**config.mk**
```make
export PLATFORM = ihp-sg13g2
export DESIGN_NAME = avr_sample_spi_master
export DESIGN_NICKNAME = d
export VERILOG_FILES = /design/src/rtl/avr_sample_spi_master_pkg.sv /design/src/rtl/avr_sample_spi_master_sck_gen.sv /design/src/rtl/avr_sample_spi_master.sv
export SDC_FILE = /design/constraint.sdc
export NUM_CORES = 1
export LEC_CHECK = 0
export BUFFER_PORTS_ARGS = -buffer_cell sg13g2_buf_2
export CORE_ASPECT_RATIO = 0.8
export CORE_MARGIN = 20
export CORE_UTILIZATION = 25
export CTS_CLUSTER_SIZE = 7
export DETAILED_ROUTE_END_ITERATION = 8
export GPL_TIMING_DRIVEN = 0
export SYNTH_ARGS = -nofsm -noshare
export SYNTH_HDL_FRONTEND = slang
export SYNTH_SLANG_ARGS = --single-unit
```
**constraint.sdc**
```tcl
create_clock -name clk -period 1.24 [get_ports clk]
set_input_delay 0.062 -clock clk [delete_from_list [all_inputs] [get_ports clk]]
set_output_delay 0.062 -clock clk [all_outputs]
set_load 0.02 [all_outputs]
```
**src/rtl/avr_sample_spi_master_pkg.sv**
```systemverilog
// Shared frame constants, FSM encoding and frame packing
// for the sample-link SPI master.
package avr_sample_spi_master_pkg;

  localparam int FRAME_BITS = 16;
  localparam int SAMPLE_W   = 10;
  localparam int CHAN_W     = 4;

  typedef enum logic [1:0] {
    ST_IDLE,
    ST_SETUP,
    ST_SHIFT,
    ST_GAP
  } state_e;

  // byte0 = sample[7:0], byte1 = {chan, 2'b00, sample[9:8]}
  function automatic logic [FRAME_BITS-1:0] pack_frame(
    input logic [SAMPLE_W-1:0] s,
    input logic [CHAN_W-1:0]   c
  );
    return {s[7:0], c, 2'b00, s[9:8]};
  endfunction

endpackage

```
**src/rtl/avr_sample_spi_master_sck_gen.sv**
```systemverilog
// SCK generator: half-period counter with rise/fall strobes.
// Strobes fire on the last cycle of a half-period.
module spi_sck_gen #(
  parameter int CLK_DIV = 4
) (
  input  logic clk,
  input  logic rst,
  input  logic en_i,
  output logic sck_o,
  output logic rise_o,
  output logic fall_o
);

  localparam int CW = $clog2(CLK_DIV);

  logic [CW-1:0] cnt_q, cnt_d;
  logic          lvl_q, lvl_d;
  logic          wrap;

  assign wrap   = en_i && (cnt_q == CW'(CLK_DIV - 1));
  assign rise_o = wrap && !lvl_q;
  assign fall_o = wrap && lvl_q;
  assign sck_o  = lvl_q;

  always_comb begin
    cnt_d = cnt_q;
    lvl_d = lvl_q;
    if (!en_i) begin
      cnt_d = '0;
      lvl_d = 1'b0;
    end else if (wrap) begin
      cnt_d = '0;
      lvl_d = !lvl_q;
    end else begin
      cnt_d = cnt_q + CW'(1);
    end
  end

  always_ff @(posedge clk) begin
    if (rst) begin
      cnt_q <= '0;
      lvl_q <= 1'b0;
    end else begin
      cnt_q <= cnt_d;
      lvl_q <= lvl_d;
    end
  end

endmodule

```
**src/rtl/avr_sample_spi_master.sv**
```systemverilog
// Mode-0 SPI master sending {sample, channel} as two bytes
// under one SS assertion and capturing the returned bytes.
module avr_sample_spi_master
  import avr_sample_spi_master_pkg::*;
#(
  parameter int CLK_DIV = 4,
  parameter int GAP     = 2
) (
  input  logic                clk,
  input  logic                rst,
  input  logic                new_sample,
  input  logic [SAMPLE_W-1:0] sample,
  input  logic [CHAN_W-1:0]   sample_channel,
  output logic                busy,
  output logic                done,
  output logic [15:0]         miso_data,
  output logic                spi_sck,
  output logic                spi_mosi,
  output logic                spi_ss,
  input  logic                spi_miso
);

  localparam int WMAX = (CLK_DIV > GAP) ? CLK_DIV : GAP;
  localparam int WW   = $clog2(WMAX);

  state_e                  state_q, state_d;
  logic [WW-1:0]           wcnt_q, wcnt_d;
  logic [3:0]              bit_q, bit_d;
  logic [FRAME_BITS-1:0]   tx_q, tx_d;
  logic [FRAME_BITS-1:0]   rx_q, rx_d;
  logic [15:0]             md_q, md_d;
  logic                    done_q, done_d;
  logic                    rise, fall, sck;
  logic                    ss_act;

  spi_sck_gen #(.CLK_DIV(CLK_DIV)) u_sck (
    .clk    (clk),
    .rst    (rst),
    .en_i   (state_q == ST_SHIFT),
    .sck_o  (sck),
    .rise_o (rise),
    .fall_o (fall)
  );

  assign ss_act    = (state_q == ST_SETUP) ||
                     (state_q == ST_SHIFT);
  assign busy      = (state_q != ST_IDLE);
  assign done      = done_q;
  assign miso_data = md_q;
  assign spi_ss    = !ss_act;
  assign spi_sck   = sck;
  assign spi_mosi  = ss_act ? tx_q[FRAME_BITS-1] : 1'b0;

  always_comb begin
    state_d = state_q;
    wcnt_d  = wcnt_q;
    bit_d   = bit_q;
    tx_d    = tx_q;
    rx_d    = rx_q;
    md_d    = md_q;
    done_d  = 1'b0;
    unique case (state_q)
      ST_IDLE: begin
        if (new_sample) begin
          state_d = ST_SETUP;
          tx_d    = pack_frame(sample, sample_channel);
          wcnt_d  = '0;
          bit_d   = '0;
        end
      end
      ST_SETUP: begin
        if (wcnt_q == WW'(CLK_DIV - 1)) begin
          state_d = ST_SHIFT;
          wcnt_d  = '0;
        end else begin
          wcnt_d = wcnt_q + WW'(1);
        end
      end
      ST_SHIFT: begin
        if (rise) rx_d = {rx_q[FRAME_BITS-2:0], spi_miso};
        if (fall) begin
          tx_d  = {tx_q[FRAME_BITS-2:0], 1'b0};
          bit_d = bit_q + 4'd1;
          // last fall: rx already holds all 16 bits
          if (bit_q == 4'd15) begin
            state_d = ST_GAP;
            done_d  = 1'b1;
            md_d    = rx_q;
            wcnt_d  = '0;
          end
        end
      end
      ST_GAP: begin
        if (wcnt_q == WW'(GAP - 1)) begin
          state_d = ST_IDLE;
        end else begin
          wcnt_d = wcnt_q + WW'(1);
        end
      end
      default: state_d = ST_IDLE;
    endcase
  end

  always_ff @(posedge clk) begin
    if (rst) begin
      state_q <= ST_IDLE;
      wcnt_q  <= '0;
      bit_q   <= '0;
      tx_q    <= '0;
      rx_q    <= '0;
      md_q    <= '0;
      done_q  <= 1'b0;
    end else begin
      state_q <= state_d;
      wcnt_q  <= wcnt_d;
      bit_q   <= bit_d;
      tx_q    <= tx_d;
      rx_q    <= rx_d;
      md_q    <= md_d;
      done_q  <= done_d;
    end
  end

endmodule

```
; ---- Yosys cells after proc, flatten, opt, wreduce, memory -nomap -nowiden
; Cells that the tools add are included.
[totals]
reg_bits = 60
inputBits = 18
output_inout_bits = 21
elab_cells = 64
[classes]
add_sub_neg = 3
eq_ne = 13
mux = 20
n_bitwise = 2
n_reduce_logical = 17
[ops]
columns = cell, count
row1 = 2-to-1 mux 16 bit, 2
row2 = case mux 16 bit (2 select lines), 1
row3 = 2-to-1 mux 2 bit, 10
row4 = case mux 2 bit (4 select lines), 2
row5 = "inequality test 2 bit, second input constant", 5
row6 = "== test 2 bit, second input constant", 4
row7 = 2-to-1 mux 4 bit, 2
row8 = case mux 4 bit (2 select lines), 1
row9 = AND reduction 3 bit, 2
row10 = OR reduction 3 bit, 2
row11 = AND reduction 5 bit, 1
row12 = "adder 2 x 1 -> 2 bit, second input constant", 2
row13 = "adder 4 x 1 -> 4 bit, second input constant", 1
row14 = "== test 2 x 1 -> 1 bit, second input constant", 2
row15 = "== test 4 bit, second input constant", 1
row16 = AND reduction 4 bit, 1
row17 = nonzero test 2 bit, 2
row18 = logical AND 1 bit, 3
row19 = logical NOT 1 bit, 2
row20 = logical NOT 2 bit, 1
row21 = 2-to-1 mux 1 bit, 2
row22 = "inequality test 2 x 1 -> 1 bit, second input constant", 1
row23 = inverter 1 bit, 2
row24 = AND reduction 2 bit, 1
row25 = 2 further kinds, 2

; ---- Depth between registers and ports, before layout
; Gate-level depths: netlist of run 1.
[depth]
word_depth = 5
ltp_mapped = 7

; ---- Modules after synthesis
; A second synthesis of run 1 with hierarchy kept.
[hier_totals]
cells_unflattened = 293
area_unflattened_um2 = 5406.9
[by_module_without_submodules]
columns = mod, instances, cells_per_inst, area_each_um2
row1 = avr_sample_spi_master, 1, 278, 5151.1
row2 = spi_sck_gen, 1, 15, 255.8

; ---- Worst setup path after synthesis of run 1
; OpenSTA, ideal clock, no wires.
[synth_path]
path_kind = flip-flop to flip-flop
from = register u_sck.lvl_q (netlist: u_sck.sck_o)
to = register md_q[15] (netlist: miso_data[15])
setup_ns = 0.126
arrival_time_ns = 0.928
setup_slack_ns = 0.186
stages_incl_launch_ff = 6
path_buffers = 1
cell_sequence = dfrbpq_1 -> nand3_1 -> nor3_2 -> buf_8 -> nand2b_1 -> a21oi_1
[synth_between]
elab_chain_cells = 2
[synth_lines]
columns = item, line_no
row1 = "start, declared", avr_sample_spi_master_sck_gen.sv:17  ; logic lvl_q, lvl_d;
row2 = "start signal, assigned", avr_sample_spi_master_sck_gen.sv:45  ; lvl_q <= lvl_d;
row3 = logical AND 1 bit, avr_sample_spi_master_sck_gen.sv:22  ; assign fall_o = wrap && lvl_q;
row4 = AND reduction 3 bit (no source line), --
row5 = "end signal, assigned", avr_sample_spi_master.sv:119  ; md_q <= md_d;
row6 = "end, declared", avr_sample_spi_master.sv:31  ; logic [15:0] md_q, md_d;
; No other way between the ends.
; A chain may end at the register's enable or synchronous reset.

; ---- Final worst setup path of run 1
[layout_path]
from = register state_q[1]
to = output port spi_mosi
[layout_between]
elab_chain_cells = 3
word_cells_on_any_way = 4
classes_between = eq/ne (2) / mux (1) / reduce/logical (1)
[layout_lines]
columns = item, line_no
row1 = "start, declared", avr_sample_spi_master.sv:26  ; state_e state_q, state_d;
row2 = "start signal, assigned", avr_sample_spi_master.sv:114  ; state_q <= state_d;
row3 = == test 2 x 1 -> 1 bit / == test 2 bit (equally long branches), "avr_sample_spi_master.sv:45, avr_sample_spi_master.sv:46"
row4 = logical OR 1 bit *, avr_sample_spi_master.sv:45  ; assign ss_act = (state_q == ST_SETUP) ||
row5 = 2-to-1 mux 1 bit *, avr_sample_spi_master.sv:52  ; assign spi_mosi = ss_act ? tx_q[FRAME_BITS-1] : 1'b0;
row6 = "end, declared", avr_sample_spi_master.sv:18  ; output logic spi_mosi,
; Every way passes the cells marked *; elsewhere a longest branch is shown, timed or not.

==> impl_metrics.csv, run 1 <==
group,metric,value,unit
outcome,outcome,"finished, violations left",
outcome,violations,"max-fanout violations",
finish,num-nets-final,450,
power_and_ir_drop,p_total,5.508,mW
floorplan,core,20000,µm²
route,drcViolationCount,0,
timing,period_share,93.45,%
power_and_ir_drop,pwr_density_cell,790.8,nW/µm²
floorplan,initial_core_util,25.77,%
global_routing,gr-max-usage-layer,"Metal2",
synth,ys_seq_elements,60,
finish,areaGrowthSynthToFinish,35.18,%
place,port_buffers,37,
floorplan,io_pins,39,
cts,cts_buffers,17,
cts,root_buffer,"buf_8",
global_routing,track_usage,4.026,%
floorplan,die_w,200.5,µm
global_routing,antenna_found_initial,0,
timing,grt_setup_unrepaired,"false",
setup_path,crit_fanout,8,
power_and_ir_drop,p_seq_share,48.7,%
synth,ys_top_cells_by_area,"dfrbpq_1 (57%), nand2_1 (7.7%), a21oi_1 (7.0%)",
timing,hold_viol,0,
power_and_ir_drop,peakVddDrop,14.98,mV
synth,yosys.area.top_type,"dfrbpq_1",
global_routing,grt_use_metal4,0,%
job,maxCapViolCount,0,
hold_path,min_path_cells,4,
timing,final.setup.worst_slack,0.08124,ns
synth,yosysWarnings,1,
timing,worst_slew_pin_slew,0.2383,ns
route,first_pass_iters,4,
cts,cts_tree,"done",
global_routing,grt_pass1_wl,15.23,mm
setup_path,cp.arrival,1.10,ns
power_and_ir_drop,switching_share,15.03,%
setup_path,reg2reg_depth,8,
setup_path,rr_startpoint,"u_sck.sck_o",
timing,drv_fanout,1,
route,ant_nets,0,
setup_path,required,1.18,ns
hold_path,holdPathEnd,"tx_q[7]",
synth,synth_area,5153,µm²
place,preCtsSetupSlack,-0.1432,ns
timing,skew,0.006107,ns
timing,max-slew-margin-rel,90.50,%
power_and_ir_drop,p_leak,857.6,nW
route,drtIter0Drc,101,
power_and_ir_drop,combPwrFrac,3.2,%
synth,synthCells,294,
global_routing,grt_max_degree,17,
setup_path,rrSetupSlack,0.09,ns
global_routing,grt_pass1_vias,2413,
timing,setup_violations,0,
global_routing,metal3_usage,6.275,%
setup_path,end_kind,"output port",
synth,synthDistinctLibCells,25,
route,wl_per_cell,21.96,µm
synth,syn_avg_cell_area,17.53,µm²
finish,drive_gt1_share,18.43,%
hold_path,hp-class,"in -> reg",
finish,n_antenna_cell,0,
place,gp_congestion,0.4646,
route,vias_per_cell,5.175,
finish,utilization,34.83,%
floorplan,num_rows,33,
setup_path,reg2reg_to,"tx_q[1]",
setup_path,crit_path_start_kind,"flip-flop",
synth,yosysSeqAreaShare,57.04,%
cts,cts_sinks,60,
power_and_ir_drop,power_switching,0.8281,mW
timing,max_freq,863.0,MHz
setup_path,criticalPathCategory,"reg -> out",
setup_path,cp-startpoint,"state_q[1]",
route,dr_total_vias,2246,
global_routing,grt.metal2_usage,10.23,%
cts,cts_max_level,4,
timing,fin_tns_setup,0,ns
power_and_ir_drop,internal_power,4.679,mW
finish,fillers,1285,
synth,yosys.area.top_type_share,57.04,%
route,wl,9.529,mm
floorplan,fp.dieArea,33770,µm²
cts,clock_path_buffers,2,
global_routing,overflow,0,
timing,post-route-min-period,1.159,ns
cts,clk_pin_slew,0.03,ns
cts,clk_latency,0.29,ns
hold_path,hp-start,"sample_channel[3]",
timing,maxSlewViolCount,0,
place,hpwl,7.375,mm
floorplan,n_tap_cell,0,
floorplan,die_h,168.4,µm
power_and_ir_drop,clkPwrFrac,48.1,%
-- critical path, stage by stage (launching register included) --
cell	delay, ns
dfrbpq_2	0.20
buf_8	0.08
buf_8	0.09
buf_8	0.08
buf_8	0.08
xnor2_1	0.11
nor2b_1	0.06
buf_2	0.11
-- cells by family (layout without fill, tap and decap cells) --
logic type	Yosys count	count (layout)	share of synthesized area, %
AOI/OAI and AO/OA	50	50	9.120
xor gates and xnor gates	3	3	0.8451
buffers and inverters	21	102	4.789
DFF	60	60	57.04
muxes	13	13	4.577
other	1	60	0.1408
and+or+nand+nor	146	146	23.49
-- state kept, by name, summed over array words and instances (netlist names) --
register and cells:
wcnt_q 2, bit_q 4, miso_data 16, rx_q 16, tx_q 16, u_sck.cnt_q 2
state_q 2, done 1, u_sck.sck_o 1
-- per-layer routing --
metal	wire (µm)	vias to the layer above
Metal1	-	1243
Metal2	5414	978
Metal3	3958	25
Metal4	155	0
Metal5	0	-
-- through the flow --
step	std cells	hold WS (ns)	area (µm²)
floorplan	353	0.1678	5581
global placement	390	0.2401	5917
detailed placement	406	0.2433	6033
CTS	433	0.04681	6926
global route	434	0.05037	6965
finish	434	0.06228	6965
-- cells in the mapped netlist --
cell type / instances
dfrbpq_1: 60
nand2_1: 55
a21oi_1: 40
nor2_1: 28
nand2b_1: 23
nor3_1: 21
mux2_1: 13
buf_1: 8
o21ai_1: 6
buf_2: 5
buf_8: 4
nor2b_1: 4
a21o_1: 3
buf_4: 3
nand3_1: 3
or2_1: 3
or3_1: 3
nand3b_1: 2
nand4_1: 2
nor3_2: 2
xnor2_1: 2
a21oi_2: 1
inv_1: 1
tiehi: 1
xor2_1: 1
-- worst max path at each step --
stage,to,slack [ns]
detailed placement,miso_data[5],-0.14
global placement,miso_data[1],0.05
CTS,miso_data[4],0.008
finish,spi_mosi,0.08
global route,spi_mosi,0.006
floorplan,miso_data[15],0.19
-- power groups by stage --
stage          clock, mW  sequential [mW]  combinational, mW
2_1_floorplan          0             2.70              0.113
3_3_place_gp           0             2.70              0.156
3_5_place_dp           0             2.70              0.168
4_1_cts             2.69             2.68              0.175
5_1_grt             2.77             2.68              0.199
6_report            2.65             2.68              0.176
-- repair_timing --
action,4_1_cts,5_1_grt
resized for setup,9,7
cloned,0,0
setup endpoints to repair,32,25
hold endpoints to repair,2,0
pin swaps,4,3
setup buffers,4,1
hold buffers,2,0
-- cell type report --
class	instances	area (µm²)	share of cell area [%]
buffer	20	270.3	3.881
clock buffer	17	749.3	10.76
clock inverter	4	21.77	0.3126
inverter	1	5.443	0.07815
multi-input combinational	212	1960	28.13
sequential	60	2941	42.22
tie	60	435.5	6.252
timing repair buffer	60	582.4	8.362
-- cell usage in the layout, fill, tap and decap left out --
| cell | count |
|---|---|
| a21o_1 | 3 |
| a21oi_1 | 40 |
| a21oi_2 | 1 |
| buf_1 | 19 |
| buf_16 | 16 |
| buf_2 | 47 |
| buf_4 | 3 |
| buf_8 | 10 |
| dfrbpq_1 | 59 |
| dfrbpq_2 | 1 |
| dlygate4sd3_1 | 2 |
| inv_1 | 5 |
| mux2_1 | 13 |
| nand2_1 | 55 |
| nand2b_1 | 23 |
| nand3_1 | 3 |
| nand3b_1 | 2 |
| nand4_1 | 2 |
| nor2_1 | 28 |
| nor2b_1 | 4 |
| nor3_1 | 21 |
| nor3_2 | 2 |
| o21ai_1 | 6 |
| or2_1 | 3 |
| or3_1 | 3 |
| tiehi | 60 |
| xnor2_1 | 2 |
| xor2_1 | 1 |
No activity file was read; power rests on OpenSTA's default activity.
==> inputs of run 2 (changes only) <==
==> constraint.sdc (replaced) <==
create_clock -name clk -period 1.24 [get_ports clk]
set_input_delay 0.248 -clock clk [delete_from_list [all_inputs] [get_ports clk]]
set_output_delay 0.248 -clock clk [all_outputs]
set_load 0.02 [all_outputs]
==> impl_metrics.csv, run 2 (synthesis results as in run 1) <==
group,metric,value,unit
outcome,outcome,"finished, violations left",
outcome,violations,"max-fanout violations",
place,hpwl,7.375,mm
route,drcViolationCount,0,
timing,final.setup.worst_slack,0.08168,ns
job,maxCapViolCount,0,
global_routing,track_usage,4.133,%
route,drtIter0Drc,100,
finish,final_common_cell,"tiehi",
hold_path,hp-class,"in -> reg",
setup_path,crit_fanout,3,
finish,num-nets-final,455,
cts,clk_latency,0.29,ns
floorplan,io_pins,39,
setup_path,crit_path_start_kind,"flip-flop",
floorplan,fp.dieArea,33770,µm²
floorplan,initial_core_util,25.77,%
setup_path,crit_chain,"buf_8 -> buf_16 -> xnor2_1 -> nor2b_1 -> buf_2",
place,gp_congestion,0.4646,
global_routing,grt_pass1_vias,2462,
timing,drv_fanout,1,
route,vias_per_cell,5.216,
cts,root_buffer,"buf_8",
finish,n_antenna_cell,0,
timing,post-route-min-period,1.158,ns
route,ant_nets,0,
cts,clk_pin_slew,0.03,ns
cts,clock_path_buffers,2,
timing,max-slew-margin-rel,90.22,%
place,port_buffers,37,
power_and_ir_drop,peakVddDrop,15.88,mV
finish,drive_gt1_share,18.45,%
route,first_pass_iters,4,
power_and_ir_drop,p_leak,856.4,nW
place,preCtsSetupSlack,-0.1723,ns
floorplan,n_tap_cell,0,
floorplan,core,20000,µm²
global_routing,overflow,0,
power_and_ir_drop,pwr_density_cell,784.6,nW/µm²
timing,skew,0.003098,ns
cts,cts_tree,"done",
cts,cts_buffers,17,
finish,layout_common_cells,"tiehi (60), dfrbpq_1 (59), nand2_1 (55)",
setup_path,cp.arrival,0.91,ns
setup_path,end_kind,"output port",
cts,cts_sinks,60,
floorplan,num_rows,33,
timing,maxSlewViolCount,0,
global_routing,antenna_found_initial,0,
timing,fin_tns_setup,0,ns
cts,postCtsHoldBufs,0,
route,wl_per_cell,22.11,µm
timing,max_freq,863.3,MHz
finish,areaGrowthSynthToFinish,36.27,%
route,wl,9.708,mm
floorplan,die_h,168.4,µm
timing,setup_violations,0,
timing,grt_setup_unrepaired,"false",
setup_path,critical_path.slowest_cell,"dfrbpq_2",
global_routing,grt_max_degree,17,
setup_path,required,0.99,ns
timing,hold_viol,0,
setup_path,critPathMaxStageDelay,0.19,ns
timing,worst_slew_pin_slew,0.2453,ns
floorplan,die_w,200.5,µm
route,dr_total_vias,2290,
cts,cts_max_level,4,
setup_path,criticalPathCategory,"reg -> out",
timing,period_share,93.41,%
power_and_ir_drop,p_total,5.509,mW
global_routing,grt_pass1_wl,15.70,mm
-- run 2: cell types whose count changed in the layout (fill, tap and decap cells not counted) --
cell,before,now
a21oi_1,40,39
buf_1,19,26
buf_16,16,17
buf_4,3,5
buf_2,47,45
buf_8,10,9
a21oi_2,1,2
dlygate4sd3_1,2,0
-- run 2: per-stage QoR --
step | utilization, % | cell area [µm²] | cells | hold slack (ns)
after detailed placement | 30.17 | 6033 | 406 | 0.2887
after global placement | 29.59 | 5917 | 390 | 0.2839
after global routing | 35.11 | 7022 | 439 | 0.1286
final | 35.11 | 7022 | 439 | 0.1326
after floorplan | - | 5581 | 353 | 0.2627
after CTS | 35.34 | 7067 | 438 | 0.1264
-- run 2: report_power, final --
part | internal, mW | total, mW | switching (mW)
clock | 1.93 | 2.65 | 0.714
sequential | 2.67 | 2.68 | 0.0130
combinational | 0.0773 | 0.179 | 0.101
total | 4.68 | 5.51 | 0.828
-- run 2: area by class of cell --
cell class,instances,area [µm²]
Tie cell,60,435.5
Multi-Input combinational cell,212,1965
Clock buffer,17,749.3
Buffer,19,246.8
Clock inverter,4,21.77
Inverter,1,5.443
Sequential cell,60,2941
Fill cell,1273,12980
Timing Repair Buffer,66,656.8
-- run 2: repair_timing --
action                                  CTS  global route
pin swaps                                 4             4
resized for setup                        18             7
setup buffers                            11             3
endpoints found under the setup margin   32            26
-- run 2: routing by layer --
metal	track usage (%)	vias to the layer above	wire (µm)
Metal1	-	1255	-
Metal2	10.53	982	5360
Metal3	6.420	53	3998
Metal4	0	0	350
Metal5	0	-	0
-- run 2: worst max-delay path, delay by kind of cell (launching register included) --
| kind | cells | cell delay (ns) |
|---|---|---|
| simple gates | 1 | 0.07 |
| xor+xnor | 1 | 0.11 |
| flops | 1 | 0.19 |
| buf+inv | 3 | 0.26 |
-- run 2: worst paths after layout --
kind | cells past startpoint | start | to | slack [ns]
worst max-delay path | 5 | state_q[1] | spi_mosi | 0.08
worst min-delay path | 3 | sample[8] | tx_q[0] | 0.13
worst max register to register | 8 | state_q[1] | tx_q[4] | 0.10
worst min register to register | 2 | rx_q[15] | miso_data[15] | 0.30
